<file path="config.mk">
export PLATFORM = ihp-sg13g2
export DESIGN_NAME = commit_trace_fifo
export DESIGN_NICKNAME = d
export VERILOG_FILES = /design/src/rtl/commit_trace_fifo.sv
export SDC_FILE = /design/constraint.sdc
export NUM_CORES = 1
export LEC_CHECK = 0
export BUFFER_PORTS_ARGS = -buffer_cell sg13g2_buf_2
export CELL_PAD_IN_SITES_DETAIL_PLACEMENT = 1
export CELL_PAD_IN_SITES_GLOBAL_PLACEMENT = 1
export CORE_AREA = 18 18 555 558
export CTS_BUF_LIST = sg13g2_buf_16
export DETAILED_ROUTE_END_ITERATION = 16
export DIE_AREA = 0 0 573 576
export PLACE_DENSITY_LB_ADDON = 0.15
export SYNTH_ARGS = -nofsm -noshare
export SYNTH_HDL_FRONTEND = slang
export SYNTH_SLANG_ARGS = --single-unit
export TNS_END_PERCENT = 30
</file>
<file path="constraint.sdc">
create_clock -name clk -period 2.6 [get_ports clk]
set_input_delay 0.52 -clock clk [delete_from_list [all_inputs] [get_ports clk]]
set_output_delay 0.52 -clock clk [all_outputs]
set_load 0.02 [all_outputs]
</file>
<file path="src/rtl/commit_trace_fifo.sv">
// Commit trace FIFO: captures one retirement record per cycle from the WB
// stage. Records are held in a circular buffer and presented to a
// valid/ready consumer. Full-FIFO drops, a wrapping 16-bit sequence number
// and a sticky halt/done indication let the consumer reconstruct the
// retirement stream.
module commit_trace_fifo #(
    parameter int DEPTH = 8
) (
    input  logic        clk,
    input  logic        rst,
    input  logic        wb_valid,
    input  logic [31:0] wb_pc,
    input  logic [31:0] wb_instr,
    input  logic        wb_rd_we,
    input  logic [4:0]  wb_rd,
    input  logic [31:0] wb_rd_data,
    input  logic        wb_mem_we,
    input  logic [31:0] wb_mem_addr,
    input  logic [31:0] wb_mem_data,
    input  logic        halt_in,
    output logic        trace_valid,
    input  logic        trace_ready,
    output logic [15:0] trace_seq,
    output logic [31:0] trace_pc,
    output logic [31:0] trace_instr,
    output logic        trace_rd_we,
    output logic [4:0]  trace_rd,
    output logic [31:0] trace_rd_data,
    output logic        trace_mem_we,
    output logic [31:0] trace_mem_addr,
    output logic [31:0] trace_mem_data,
    output logic        overflow,
    output logic [7:0]  drop_count,
    output logic        trace_done
);

    localparam int AW = $clog2(DEPTH);
    localparam logic [AW:0] FULL_CNT = (AW+1)'(DEPTH);

    typedef struct packed {
        logic [15:0] seq;
        logic [31:0] pc;
        logic [31:0] instr;
        logic        rd_we;
        logic [4:0]  rd;
        logic [31:0] rd_data;
        logic        mem_we;
        logic [31:0] mem_addr;
        logic [31:0] mem_data;
    } rec_t;

    rec_t          mem_q [DEPTH];
    logic [AW-1:0] wr_ptr_q, wr_ptr_d;
    logic [AW-1:0] rd_ptr_q, rd_ptr_d;
    logic [AW:0]   count_q, count_d;
    logic [15:0]   seq_q, seq_d;
    logic          halted_q, halted_d;
    logic          overflow_q, overflow_d;
    logic [7:0]    drop_q, drop_d;

    logic   push_req, push, pop, full, empty;
    rec_t   new_rec;

    assign full  = (count_q == FULL_CNT);
    assign empty = (count_q == '0);

    // Build the record to store; writes to x0 are never reported.
    always_comb begin
        new_rec          = '0;
        new_rec.seq      = seq_q;
        new_rec.pc       = wb_pc;
        new_rec.instr    = wb_instr;
        new_rec.rd_we    = wb_rd_we && (wb_rd != 5'd0);
        new_rec.rd       = wb_rd;
        new_rec.rd_data  = wb_rd_data;
        new_rec.mem_we   = wb_mem_we;
        new_rec.mem_addr = wb_mem_addr;
        new_rec.mem_data = wb_mem_data;
    end

    // Push/pop arbitration and next-state computation.
    // NOTE: every signal assigned here gets a default first, so no latch can be inferred.
    always_comb begin
        push_req   = wb_valid && !halted_q;
        pop        = !empty && trace_ready;
        // A full FIFO still accepts a push when the head is popped this cycle.
        push       = push_req && (!full || pop);
        wr_ptr_d   = wr_ptr_q;
        rd_ptr_d   = rd_ptr_q;
        count_d    = count_q;
        seq_d      = seq_q;
        halted_d   = halted_q || halt_in;
        overflow_d = overflow_q;
        drop_d     = drop_q;

        if (push) wr_ptr_d = wr_ptr_q + AW'(1);
        if (pop)  rd_ptr_d = rd_ptr_q + AW'(1);
        if (push && !pop)      count_d = count_q + (AW+1)'(1);
        else if (pop && !push) count_d = count_q - (AW+1)'(1);

        // seq counts every retirement seen before halt, dropped or not.
        if (push_req) seq_d = seq_q + 16'd1;

        if (push_req && !push) begin
            overflow_d = 1'b1;
            if (drop_q != 8'hFF) drop_d = drop_q + 8'd1;
        end
    end

    // Control state registers, cleared asynchronously.
    // NOTE: sequential state uses non-blocking assignments so all registers update from the same pre-edge values.
    always_ff @(posedge clk or posedge rst) begin
        if (rst) begin
            wr_ptr_q   <= '0;
            rd_ptr_q   <= '0;
            count_q    <= '0;
            seq_q      <= '0;
            halted_q   <= 1'b0;
            overflow_q <= 1'b0;
            drop_q     <= '0;
        end else begin
            wr_ptr_q   <= wr_ptr_d;
            rd_ptr_q   <= rd_ptr_d;
            count_q    <= count_d;
            seq_q      <= seq_d;
            halted_q   <= halted_d;
            overflow_q <= overflow_d;
            drop_q     <= drop_d;
        end
    end

    // Record storage write port.
    // NOTE: the storage array has no reset; stale entries are never visible because trace_valid follows the count.
    always_ff @(posedge clk) begin
        if (push) mem_q[wr_ptr_q] <= new_rec;
    end

    // Head record and status outputs, all derived from registered state.
    rec_t head;
    assign head           = mem_q[rd_ptr_q];
    assign trace_valid    = !empty;
    assign trace_seq      = head.seq;
    assign trace_pc       = head.pc;
    assign trace_instr    = head.instr;
    assign trace_rd_we    = head.rd_we;
    assign trace_rd       = head.rd;
    assign trace_rd_data  = head.rd_data;
    assign trace_mem_we   = head.mem_we;
    assign trace_mem_addr = head.mem_addr;
    assign trace_mem_data = head.mem_data;
    assign overflow       = overflow_q;
    assign drop_count     = drop_q;
    assign trace_done     = halted_q && empty;

endmodule
</file>
<file path="ihp-sg13g2_excerpts/config.mk">
# From ihp-sg13g2/config.mk (excerpt)
# A value set with ?= is a default, which the design's own settings replace.
export DONT_USE_CELLS += \
sg13g2_lgcp_1 \
sg13g2_sighold \
sg13g2_slgcp_1 \
sg13g2_dfrbp_2
export CORE_MARGIN ?= 17.5
export PLACE_DENSITY ?= 0.65
export MIN_ROUTING_LAYER    ?= Metal2
export MAX_ROUTING_LAYER    ?= Metal5
</file>
<file path="ihp-sg13g2_excerpts/tech.lef">
# From ihp-sg13g2/lef/sg13g2_tech.lef (excerpt)
LAYER Metal2
  TYPE ROUTING ;
  DIRECTION VERTICAL ;
  PITCH 0.48 ;
  WIDTH 0.20 ;
END Metal2
LAYER Metal3
  TYPE ROUTING ;
  DIRECTION HORIZONTAL ;
  PITCH 0.42 ;
  WIDTH 0.20 ;
END Metal3
LAYER Metal4
  TYPE ROUTING ;
  DIRECTION VERTICAL ;
  PITCH 0.48 ;
  WIDTH 0.20 ;
END Metal4
LAYER Metal5
  TYPE ROUTING ;
  DIRECTION HORIZONTAL ;
  PITCH 0.42 ;
  WIDTH 0.20 ;
END Metal5
# From ihp-sg13g2/lef/sg13g2_stdcell.lef (excerpt)
SITE CoreSite
  CLASS CORE ;
  SIZE 0.48 BY 3.78 ;
END CoreSite
</file>
<file path="ihp-sg13g2_excerpts/setRC.tcl">
# From ihp-sg13g2/setRC.tcl (excerpt)
# kohm/um and pF/um, for estimates until the routed wires are extracted.
set_layer_rc -layer Metal2 -resistance 2.53519E-03 -capacitance 1.69121E-04
set_layer_rc -layer Metal3 -resistance 1.54329E-03 -capacitance 1.82832E-04
set_layer_rc -layer Metal4 -resistance 6.31424E-04 -capacitance 1.66454E-04
set_layer_rc -layer Metal5 -resistance 6.84051E-04 -capacitance 8.57431E-05
set_wire_rc -signal -resistance 2.07259E-03 -capacitance 1.73072E-04
set_wire_rc -clock -resistance 2.48603E-03 -capacitance 1.44812E-04
</file>
<file path="ihp-sg13g2_excerpts/cells.lib">
/* Excerpt of the cell library that the flow read, with its values unchanged. Cells: for some kinds
   of gate, the type with the most total area after synthesis of the first run. Some cells of the
   worst setup path after layout of the first run are included. Delay tables are given for some arcs
   of that path. The other tables are samples, cut to their first index points. Everything else is
   left out. */
/* ihp-sg13g2/lib/sg13g2_stdcell_typ_1p20V_25C.lib */
library (sg13g2_stdcell_typ_1p20V_25C) {
  delay_model : table_lookup;
  capacitive_load_unit (1,pf);
  leakage_power_unit : "1pW";
  time_unit : "1ns";
  voltage_unit : "1V";
  nom_temperature : 25;
  nom_voltage : 1.2;
  operating_conditions (sg13g2_stdcell_typ_1p20V_25C) {
    process : 1;
    temperature : 25;
    voltage : 1.2;
  }
  power_lut_template (POWER_7x7ds1) {
    variable_1 : input_transition_time;
    variable_2 : total_output_net_capacitance;
  }
  lu_table_template (TIMING_DELAY_7x7ds1) {
    variable_1 : input_net_transition;
    variable_2 : total_output_net_capacitance;
  }
  power_lut_template (passive_POWER_7x1ds1) {
    variable_1 : input_transition_time;
  }
  cell (sg13g2_buf_16) {
    area : 45.36;
    cell_leakage_power : 1385.39;
    pin (X) {
      direction : "output";
      function : "A";
    }
    pin (A) {
      direction : "input";
      capacitance : 0.0170499;
    }
  }
  cell (sg13g2_buf_2) {
    area : 9.072;
    pin (X) {
      direction : "output";
      function : "A";
      timing () {
        related_pin : "A";
        timing_sense : positive_unate;
        timing_type : combinational;
        cell_fall (TIMING_DELAY_7x7ds1) {
          index_1 ("0.0186, 0.0966, 0.174, 0.3294, 0.6408, 1.263, 2.5074");
          index_2 ("0.001, 0.0468, 0.078, 0.1296, 0.216, 0.36, 0.6");
          values ( \
            "0.0610477, 0.122568, 0.157706, 0.215185, 0.311077, 0.470558, 0.736255", \
            "0.0973287, 0.160149, 0.195372, 0.252816, 0.348678, 0.508213, 0.773823", \
            "0.121182, 0.185907, 0.221283, 0.278717, 0.374545, 0.533945, 0.799671", \
            "0.154834, 0.224317, 0.259635, 0.317004, 0.4127, 0.572011, 0.837483", \
            "0.200369, 0.278554, 0.314848, 0.371552, 0.466412, 0.625818, 0.890958", \
            "0.25536, 0.348347, 0.386094, 0.442896, 0.537948, 0.696205, 0.961124", \
            "0.323575, 0.436744, 0.478766, 0.539276, 0.635419, 0.794093, 1.05872" \
          );
        }
      }
    }
    pin (A) {
      direction : "input";
      capacitance : 0.00261926;
    }
  }
  cell (sg13g2_dfrbpq_1) {
    area : 48.9888;
    cell_leakage_power : 510.516;
    pin (Q) {
      direction : "output";
      function : "IQ";
      timing () {
        related_pin : "CLK";
        timing_sense : non_unate;
        timing_type : rising_edge;
        cell_rise (TIMING_DELAY_7x7ds1) {
          index_1 ("0.0186, 0.0966, 0.174, 0.3294, 0.6408, 1.263, 2.5074");
          index_2 ("0.001, 0.0234, 0.039, 0.0648, 0.108, 0.18, 0.3");
          values ( \
            "0.156312, 0.221556, 0.264872, 0.336742, 0.456284, 0.655461, 0.98727", \
            "0.193883, 0.259702, 0.303134, 0.374646, 0.494267, 0.693571, 1.02603", \
            "0.219552, 0.28525, 0.328671, 0.400172, 0.519756, 0.718981, 1.05283", \
            "0.258003, 0.323679, 0.367198, 0.438686, 0.558207, 0.75734, 1.0894", \
            "0.313349, 0.378983, 0.422406, 0.494019, 0.613563, 0.812697, 1.14462", \
            "0.389671, 0.455303, 0.498808, 0.570266, 0.689911, 0.889149, 1.22102", \
            "0.492522, 0.55849, 0.601935, 0.673454, 0.793027, 0.992345, 1.32417" \
          );
        }
      }
    }
    pin (CLK) {
      direction : "input";
      capacitance : 0.00276968;
      internal_power () {
        rise_power (passive_POWER_7x1ds1) {
          index_1 ("0.0186, 0.0966, 0.174");
          values ( \
            "0.0110468, 0.0106605, 0.0106869" \
          );
        }
      }
    }
    pin (D) {
      direction : "input";
      capacitance : 0.00141962;
    }
    pin (RESET_B) {
      direction : "input";
      capacitance : 0.00508666;
    }
    ff (IQ,IQN) {
      clear : "RESET_B'";
      clocked_on : "CLK";
      next_state : "D";
    }
  }
  cell (sg13g2_mux2_1) {
    area : 18.144;
    cell_leakage_power : 246.339;
    pin (X) {
      direction : "output";
      function : "(!S*A0)+(S*A1)";
      internal_power () {
        related_pin : "S";
        rise_power (POWER_7x7ds1) {
          index_1 ("0.0186, 0.0966, 0.174");
          index_2 ("0.001, 0.0234");
          values ( \
            "0.00907677, 0.00945737", \
            "0.00898543, 0.00934673", \
            "0.00895423, 0.00924473" \
          );
        }
      }
    }
    pin (A0) {
      direction : "input";
      capacitance : 0.00278055;
    }
    pin (A1) {
      direction : "input";
      capacitance : 0.00288461;
    }
    pin (S) {
      direction : "input";
      capacitance : 0.00505031;
    }
  }
  cell (sg13g2_nand4_1) {
    area : 10.8864;
    cell_leakage_power : 91.5718;
    pin (Y) {
      direction : "output";
      function : "!(A*B*C*D)";
    }
    pin (A) {
      direction : "input";
      capacitance : 0.00287103;
    }
    pin (B) {
      direction : "input";
      capacitance : 0.00301034;
    }
    pin (C) {
      direction : "input";
      capacitance : 0.00302907;
    }
    pin (D) {
      direction : "input";
      capacitance : 0.00299934;
    }
  }
  cell (sg13g2_xnor2_1) {
    area : 14.5152;
    cell_leakage_power : 194.767;
    pin (Y) {
      direction : "output";
      function : "!(A^B)";
    }
    pin (A) {
      direction : "input";
      capacitance : 0.00562179;
    }
    pin (B) {
      direction : "input";
      capacitance : 0.00508831;
    }
  }
}
</file>
### Word level (Yosys, flattened, before mapping)

Memories as Yosys holds them, arrays and structs flattened.
Cells that the tools add are included.

* register bits: 36
* latch bits: 0
* memory bits (writable): 1464
* memory bits (read-only): 0
* bits of input ports: 172
* output and inout bits: 194
* memories kept: 1

* add/sub/neg operators: 6
* $mul: 0
* div/mod/pow operators: 0
* magnitude comparators: 0
* eq/ne operators: 2
* shifts and indexed selects: 0
* mux-type cells: 4
* bitwise gates (word level): 0
* reductions and logical operators: 19

Memory list
* mem_q: depth 8, bits a word 183, rd ports 1, clocked after memory_dff 0, wr ports 1, line 52 `rec_t mem_q [DEPTH];`

Operators by type and width (count)
* 16-bit by 1-bit adder with 16-bit output (second input constant): 1
* 8-bit by 1-bit adder with 8-bit output (second input constant): 1
* 1-bit logical AND: 8
* 4-bit 2-to-1 mux: 2
* 8-bit != test (second input constant): 1
* 3-bit by 1-bit adder with 3-bit output (second input constant): 2
* 1-bit zero test: 5
* 5-bit nonzero test: 1
* 4-bit by 1-bit adder with 4-bit output (second input constant): 1
* 4-bit == test (second input constant): 1
* 4-bit zero test: 1
* 4-bit by 1-bit subtractor with 4-bit output (second input constant): 1
* 1-bit logical OR: 2
* 1-bit 2-to-1 mux: 2
* 2-bit AND reduction: 1
* 2-bit nonzero test: 1

### Longest topological paths before layout

Gate-level depths: netlist of the first run.

* depth after elaboration: 9
* mapped depth: 10

### Worst setup path after synthesis of the first run

OpenSTA, ideal clock, no wires.

* path kind: register to output
* start point: reg rd_ptr_q[0]
* end point: out trace_seq[10]
* arrival time: 1.108 ns
* data required time: 2.080 ns
* path slack: 0.972 ns
* stages on the path, launching flop included: 6
* buffers on the path: 3
* cells stage by stage: dfrbpq_1 > buf_2 > buf_2 > buf_2 > mux4_1 > mux2_1

* word-level cells in the longest chain between the ends: 1

Ends and longest elaborated chain
* from (decl): line 54 `logic [AW-1:0] rd_ptr_q, rd_ptr_d;`
* from (signal assigned): line 123 `rd_ptr_q <= rd_ptr_d;`
* memory 8 x 183 bit
* to (decl): line 23 `output logic [15:0] trace_seq,`

Every way passes these cells.

### Worst setup path in the final report of the first run

* start point: reg rd_ptr_q[0]
* end point: out trace_mem_data[25]

* word-level cells in the longest chain between the ends: 1

Ends and longest elaborated chain
* memory 8 x 183 bit
* to (decl): line 31 `output logic [31:0] trace_mem_data,`

Every way passes these cells.

### Cells and area after synthesis of the first run, for the excerpt's cell types

Instances and area
* dfrbpq_1: count 1500, total area 73483.2 um^2
* mux2_1: count 1649, total area 29919.5 um^2
* buf_16: count 60, total area 2721.6 um^2
* buf_2: count 55, total area 499.0 um^2
* xnor2_1: count 22, total area 319.3 um^2
* nand4_1: count 10, total area 108.9 um^2
* types not in the excerpt (30): count 841, total area 19132.8 um^2
* total: count 4137, total area 126184.2 um^2

### Worst setup path after layout of the first run, arc by arc

With extracted wires. A load is pins plus wire; the timer also models wire resistance, so a delay can differ from the table's value at that load.

* path kind: register to output
* clock arrival at the launching flip-flop: 0.4424 ns

Arcs
* dfrbpq_1: pins CLK to Q, edge in and out rise to rise, input wire delay 0.0000 ns, input transition 0.0250 ns, fanout 2, load capacitance 0.0212 pF, arc delay 0.2182 ns
* buf_8: pins A to X, edge in and out rise to rise, input wire delay 0.0002 ns, input transition 0.0933 ns, fanout 6, load capacitance 0.0868 pF, arc delay 0.1223 ns
* buf_2: pins A to X, edge in and out rise to rise, input wire delay 0.0032 ns, input transition 0.0579 ns, fanout 4, load capacitance 0.0356 pF, arc delay 0.1280 ns
* buf_2: pins A to X, edge in and out rise to rise, input wire delay 0.0005 ns, input transition 0.0820 ns, fanout 8, load capacitance 0.0874 pF, arc delay 0.2128 ns
* buf_4: pins A to X, edge in and out rise to rise, input wire delay 0.0031 ns, input transition 0.1837 ns, fanout 8, load capacitance 0.0965 pF, arc delay 0.2254 ns
* mux4_1: pins S0 to X, edge in and out rise to fall, input wire delay 0.0010 ns, input transition 0.1089 ns, fanout 1, load capacitance 0.0068 pF, arc delay 0.2592 ns
* mux2_1: pins A1 to X, edge in and out fall to fall, input wire delay 0.0001 ns, input transition 0.0485 ns, fanout 1, load capacitance 0.0061 pF, arc delay 0.1261 ns
* buf_2: pins A to X, edge in and out fall to fall, input wire delay 0.0001 ns, input transition 0.0429 ns, fanout 1, load capacitance 0.0235 pF, arc delay 0.1025 ns

* arrival time: 1.8454 ns
* data required time: 2.0800 ns
* path slack: 0.2346 ns

==> results of run 1 <==
layer usage:
metal / wire length, um / share of wire [%] / up-vias
Metal1: - / - / 19600
Metal4: 1300 / 0.57 / 0
Metal5: 0 / 0 / -
Metal3: 106000 / 46 / 89
Metal2: 122000 / 53 / 16600
worst paths after layout:
check,from,to,slack [ns],cells past startpoint
max,rd_ptr_q[0],trace_mem_data[25],0.23,7
min,halt_in,halted_q,0.24,2
max reg2reg,count_q[1],mem_q[6][47],0.72,7
min reg2reg,overflow,overflow,0.29,1
max in group asynchronous,rst,seq_q[12],1.69,4
min in group asynchronous,rst,halted_q,0.37,2
flip-flops by register name, indices dropped and copies added, names as in the netlist:
signal,flops
overflow,1
rd_ptr_q,3
halted_q,1
drop_count,8
seq_q,16
mem_q,1464
count_q,4
wr_ptr_q,3
cells in the mapped netlist (all sizes together), types with 9 or more instances:
cell type	number	area share [%]
mux2	1649	24
nor4	9	0.11
xnor2	22	0.25
inv	10	0.043
nand2	12	0.069
nand3	10	0.072
nand4	10	0.086
mux4	366	11
nand2b	9	0.069
nor2	12	0.072
dfrbpq	1500	58
buf	485	5.8
report_power, final:
group / total [mW] / internal (mW) / switching [mW]
registers: 32.3 / 32.0 / 0.263
clock network: 20.5 / 13.5 / 7.00
logic: 12.0 / 7.58 / 4.38
total: 64.8 / 53.1 / 11.6
cell type report:
cell class	instances	area, um2	area share, %
sequential	1500	73500	49.6
tie	1464	10600	7.17
inverter	10	54.4	0.0367
clock buffer	241	10900	7.37
clock inverter	1	10.9	0.00734
timing repair buffer	876	7860	5.30
multi-input combinational	2141	45300	30.5
cells by family after synthesis:
group,count (synthesis),share of synthesized area [%]
AOI/OAI and AO/OA,13,0.105
xor gates and xnor gates,27,0.311
buffers and inverters,495,5.89
DFF,1500,58.2
muxes,2015,34.8
other,1,0.00575
and+or+nand+nor,86,0.695
metrics by stage:
stage	instances	setup slack [ns]	utilization, %	hold WS, ns	cell area (um2)
floorplan	5600	0.972	-	0.298	137000
global placement	5991	0.364	47.6	0.274	137000
detailed placement	5991	0.370	47.6	0.278	137000
CTS	6233	0.00258	51.4	0.0888	148000
global route	6233	0.00977	51.5	0.0803	148000
finish	6233	0.235	51.5	0.244	148000
timing repair:
item / 4_1_cts / 5_1_grt
setup buffers: 0 / 0
gates resized for setup: 1 / 22
setup endpoints to repair: 2 / 77
gates cloned: 0 / 0
layout by cell type, fill, tap and decap left out, drive strengths merged, types with 4 or more instances in the layout:
master / n
inv: 11
and2: 7
nand2: 12
xor2: 5
tiehi: 1464
mux2: 1649
nor4: 9
nor3: 6
nor2: 12
nand2b: 9
xnor2: 22
dfrbpq: 1500
nand4: 10
nand3: 10
mux4: 366
o21ai: 4
a21oi: 5
buf: 1117
==> implementation parameters, run 1 <==
Parameter                              Value

Global route
  GRT Metal3 Usage    15.1%
  Number of global-route vias before repair    42300
  GRT Residual Overflow    0
  Number of antenna violations at the first check in global routing    0
  Global-route wire length before repair    342000 um
  Largest net degree at the start of global routing    17
  Metal4 track demand over resource in global routing    0.0382%
  GRT Resource Usage Total    under 10%
  Grt Metal2 use    20.6%
  Busiest layer in global routing    Metal2

Critical path
  Worst path top cell family by delay    buffers and inverters
  Setup crit start kind    flop
  Nature of the critical path endpoint    primary output
  Most frequent CP cell    sg13g2_buf_2
  Req. time, crit path    2.08 ns
  Buffering stage count on the worst path with inverters included    5
  Largest stage delay on the critical path    0.26 ns
  Critical-path top delay cell    sg13g2_mux4_1
  Data arrival time at the worst-slack endpoint    1.85 ns
  Max FO, Critical Path    8
  Type of the worst setup path    reg -> out
  Cell Chain, Critical Path    buf_8 > buf_2 > buf_2 > buf_4 > mux4_1 > mux2_1 > buf_2

Run
  Max-cap violations    0

Power and ir drop
  Total chip power    64.8 mW
  Total leakage power    9340 nW
  Largest voltage drop on the vdd net    6.63 mV
  Pwr Density    437 nW/um2

Timing
  Number of max-fanout violations in the final report    1
  Final total negative setup slack    0 ns
  Slew HR    80.3%
  Post-route clock period utilization    91.0%
  Tmin final    approximately 2.4 ns
  Hold Vio Cnt, Final    0
  Final setup fails    0
  Unrepaired setup endpoints after global routing    no
  Number of pins exceeding their max-slew limit in the final report    0
  Top achievable clock speed    0.423 GHz
  Fin Clk Skew    0.0106 ns
  Worst-Margin Slew    approximately 0.49 ns

Route
  Final routed wirelength across all metal layers    230000 um
  Post-route DRC    0
  Vias after detailed routing    36200
  WL per Instance    36.8 um
  Violation count after the first detailed-routing iteration    about 1100
  Routed via count divided by cell count    5.81
  Total iterations of the first detailed-routing run    4
  ANT nets after route    0

Synthesis
  Post-Synthesis Mean Instance Area    30.5 um2
  Mapped Area    roughly 130000 um2
  Post-synth cell types    36
  Gate count of the mapped netlist    4137
  Sequential cell area fraction in the yosys report    58.2%
  Synthesis Warnings    1
  Dominant register cell in the synthesized netlist    sg13g2_dfrbpq_1
  Post-synthesis register bit count    1500

Status
  Violated checks    fanout limit
  Status    complete, but fails checks

Die
  X dimension of the die    573 um
  Num rows    142
  Area inside the core boundary    288000 um2
  Tap cells    0
  Die boundary height    576 um
  Number of ports placed on the die boundary    approximately 370
  Effective utilization at floorplan    43.8%
  Total Die Area    330000 um2

Hold path
  Min-delay worst type    in -> reg

Clock tree
  Skew-Pair Late Insertion Delay    0.44 ns
  Number of sinks handled by clock tree synthesis    1500
  TritonCTS clock tree    built
  Number of clock buffers inserted by TritonCTS    237
  Number of buffers inserted by hold repair at cts    0
  Number of levels the H-tree was split into    5
  Library cell used as clock root buffer    sg13g2_buf_16
  Deepest clock path buffer count    4
  Post-CTS clock slew at the launch and capture registers of the worst setup and hold paths    approximately 0.03 ns

Placement
  Routability congestion estimate    just under 0.5
  Count of buffers from port buffering    around 370
  Detail Placement HPWL    about 170000 um

Final layout
  Fill cell total of the finished layout    16300
  Layout cell share with drive strength beyond 1    13.0%
  Antenna cells    0
  Layout area overhead    17.5%
  Final net count    6402
Power figures use the tool's default switching activity.
==> run 2: changes to the inputs <==
--- a/config.mk
+++ b/config.mk
@@ -5,13 +5,14 @@
 export SDC_FILE = /design/constraint.sdc
 export NUM_CORES = 1
 export LEC_CHECK = 0
+export ABC_AREA = 1
 export BUFFER_PORTS_ARGS = -buffer_cell sg13g2_buf_2
 export CELL_PAD_IN_SITES_DETAIL_PLACEMENT = 1
 export CELL_PAD_IN_SITES_GLOBAL_PLACEMENT = 1
-export CORE_AREA = 18 18 555 558
+export CORE_AREA = 18 18 503 506
 export CTS_BUF_LIST = sg13g2_buf_16
 export DETAILED_ROUTE_END_ITERATION = 16
-export DIE_AREA = 0 0 573 576
+export DIE_AREA = 0 0 521 524
 export PLACE_DENSITY_LB_ADDON = 0.15
 export SYNTH_ARGS = -nofsm -noshare
 export SYNTH_HDL_FRONTEND = slang
==> run 2 against run 1 <==
  * Final cell count increased by 52%
  * Clock skew decreased by 0.0026 ns
  * Synthesized cell count increased by 69%
  * Largest cell class unchanged
  * The flow still finishes with violations (fanout limit)
  * Sequential power decreased by 3%
  * Die area decreased by 17%
  * First-iteration DRC count increased to 2.8 times the previous value
  * Register-to-register slack improved by 0.09 ns
  * Global-route usage increased by 4.6 points
  * Flip-flop and latch count unchanged
  * Sequential share of layout area decreased by 1.3 points
  * Critical path depth increased by 3
==> implementation parameters, run 2 <==
Parameter                              Value

Timing
  Hold Vio Cnt, Final    0
  Number of pins exceeding their max-slew limit in the final report    0
  Fin Clk Skew    0.00801 ns
  Slew HR    75.3%
  Tmin final    2.39 ns
  Post-route clock period utilization    92.1%
  Hold Slack    approximately 0.24 ns
  Top achievable clock speed    0.418 GHz
  Final setup fails    0
  Worst-Margin Slew    between 0.6 and 0.7 ns
  Unrepaired setup endpoints after global routing    yes
  Number of max-fanout violations in the final report    1

Synthesis
  Largest cells by area after synthesis    sg13g2_dfrbpq_1 (58%), sg13g2_o21ai_1 (8.9%), sg13g2_nand2_1 (6.9%)
  Most frequent cells after synthesis    sg13g2_dfrbpq_1 (1500), sg13g2_o21ai_1 (1241), sg13g2_nand2_1 (1202)
  Mapped Area    approximately 130000 um2
  Synthesis Warnings    1
  Post-Synthesis Mean Instance Area    18.1 um2
  Dominant register cell in the synthesized netlist    sg13g2_dfrbpq_1
  Simple-gate area share of the yosys netlist    12.9%
  Cell taking the most area after synthesis    sg13g2_dfrbpq_1
  Synth top area share    between 50% and 60%
  Sequential cell area fraction in the yosys report    58.2%
  Post-synth cell types    30
  Proportion of synthesized area in mux cells    under 10%
  Area share of xor/xnor cells in the synthesized design    0.288%
  Dominant combinational cell family by area after synthesis    compound AO/OA/AOI/OAI gates
  Post-synthesis register bit count    1500
  Gate count of the mapped netlist    6979
  Most instantiated library cell after synthesis    sg13g2_dfrbpq_1
  Compound-cell area share of the yosys netlist    18.9%

Route
  Total iterations of the first detailed-routing run    5
  Routed length on Metal2    158000 um
  Final routed wirelength across all metal layers    290000 um
  Wire length on Metal3    123000 um
  Routed via count divided by cell count    5.99
  Vias after detailed routing    56600
  ANT nets after route    0
  WL per Instance    roughly 31 um
  Post-route DRC    0
  Violation count after the first detailed-routing iteration    3204
  Metal4 routed WL    8370 um

Critical path
  Req. time, crit path    between 2 and 2.5 ns
  Terminus of the critical flop-to-flop path    mem_q[7][6]
  Max FO, Critical Path    8
  Reg2Reg Launch Point    count_q[0]
  Data arrival time at the worst-slack endpoint    between 1.5 and 2 ns
  Cell count of the worst reg-to-reg path    13
  Setup slack of the most critical reg-to-reg path    0.81 ns
  Setup crit start kind    flop
  Nature of the critical path endpoint    primary output
  Type of the worst setup path    reg -> out

Status
  Violated checks    fanout limit
  Status    complete, but fails checks

Final layout
  Layout area overhead    20.6%
  Register with the highest flop count    mem_q
  Antenna cells    0
  Layout cell share with drive strength beyond 1    12.4%
  Fill cell total of the finished layout    14700
  Total area of multi-input combinational cells    42600 um2
  Leading cell types in the layout, fill and taps excluded    sg13g2_dfrbpq_1 (1498), sg13g2_tiehi (1464), sg13g2_o21ai_1 (1241), sg13g2_nand2_1 (1201), sg13g2_buf_1 (637)
  Final net count    9619
  Final design utilization    65.0%
  Most common cell after layout, fill and taps aside    sg13g2_dfrbpq_1
  Largest register FFs    1464
  Total area of sequential cells    73500 um2
  Final standard cell count with taps included and fillers excluded    9450

Global route
  Number of global-route vias before repair    59900
  Number of antenna violations at the first check in global routing    0
  Largest net degree at the start of global routing    17
  Global-route wire length before repair    441000 um
  GRT Residual Overflow    0
  GRT Resource Usage Total    between 10% and 20%

Power and ir drop
  Total leakage power    5090 nW
  Pwr Density    428 nW/um2
  Largest voltage drop on the vdd net    14.0 mV

Hold path
  Min-delay worst type    in -> reg
  Startpoint of the tightest hold check path    halt_in
  Endpoint of the worst hold path    halted_q
  Worst Hold Path Cells    2

Placement
  Count of buffers from port buffering    365
  Detail Placement HPWL    218000 um
  Cell count after placement    9203
  Routability congestion estimate    a little under 0.5

Die
  X dimension of the die    roughly 520 um
  Tap cells    0
  Number of ports placed on the die boundary    366
  Effective utilization at floorplan    53.9%
  Num rows    around 130
  Total Die Area    273000 um2
  Die boundary height    524 um
  Area inside the core boundary    234000 um2

Clock tree
  Number of clock buffers inserted by TritonCTS    237
  Number of sinks handled by clock tree synthesis    1500
  Number of levels the H-tree was split into    5
  TritonCTS clock tree    built
  Post-CTS clock slew at the launch and capture registers of the worst setup and hold paths    around 0.03 ns
  Deepest clock path buffer count    4
  Number of buffers inserted by hold repair at cts    0
  Library cell used as clock root buffer    sg13g2_buf_16
  Skew-Pair Late Insertion Delay    0.44 ns

Run
  Max-cap violations    0
## run 2: worst max-delay path by stage
| stage | endpoint | startpoint | slack, ns |
|---|---|---|---|
| after CTS | trace_mem_data[17] | rd_ptr_q[1] | -0.04 |
| after global routing | trace_rd_data[6] | rd_ptr_q[0] | -0.05 |
| after detailed placement | trace_instr[28] | rd_ptr_q[2] | 0.14 |
| after global placement | trace_instr[11] | rd_ptr_q[2] | 0.22 |
| after floorplan | mem_q[7][123] | wb_valid | 0.89 |
| final | trace_mem_data[25] | rd_ptr_q[0] | 0.21 |
## run 2: layout make-up
class | count | area share [%]
sequential | 1500 | 48.3
clock buffer | 241 | 7.18
multi-input combinational | 4544 | 28.0
tie | 1464 | 6.98
inverter | 341 | 1.26
clock inverter | 1 | 0.00715
timing repair buffer | 1359 | 8.33
## run 2: worst max-delay path: stages, from the launching register on
cell	delay [ns]
sg13g2_dfrbpq_2	0.25
sg13g2_buf_1	0.11
sg13g2_nand2_2	0.12
sg13g2_inv_8	0.07
sg13g2_buf_8	0.10
sg13g2_buf_8	0.09
sg13g2_buf_1	0.15
sg13g2_buf_4	0.16
sg13g2_a221oi_1	0.11
sg13g2_a22oi_1	0.12
sg13g2_buf_2	0.13
## run 2: kinds of logic (layout without fill, tap and decap cells)
group / count (synthesis) / in the layout
buf+inv: 934 / 1942
flops: 1500 / 1500
other cells: 1 / 1464
simple gates: 2105 / 2105
compound gates: 2306 / 2306
mux: 108 / 108
xor+xnor: 25 / 25
## run 2: routing by layer
| layer | share of wire, % | vias up | GRT usage (%) |
|---|---|---|---|
| Metal1 | - | 28600 | - |
| Metal4 | 2.9 | 17 | 0.295 |
| Metal2 | 55 | 26800 | 33.7 |
| Metal5 | 0.031 | - | 0 |
| Metal3 | 43 | 1153 | 20.7 |
## run 2: where the power goes
| group | internal, mW | switching [mW] |
|---|---|---|
| Combinational | 4.51 | 8.75 |
| Sequential | 31.3 | 0.0548 |
| Clock | 13.5 | 6.98 |
## run 2: repair_timing
action                     CTS  global route
setup endpoints to repair  183           149
pin swaps                    4            14
setup buffers                0             5
gates resized for setup    109           118
## run 2: metrics by stage
stage / instance area, um2 / setup slack (ns) / power (mW) / TNS (ns)
after floorplan: 137000 / 0.890 / 38.5 / 0
after global placement: 140000 / 0.224 / 43.8 / 0
after detailed placement: 140000 / 0.142 / 44.1 / 0
after CTS: 152000 / -0.0390 / 64.8 / -0.0390
after global routing: 152000 / -0.0457 / 67.2 / -0.207
final: 152000 / 0.205 / 65.1 / 0
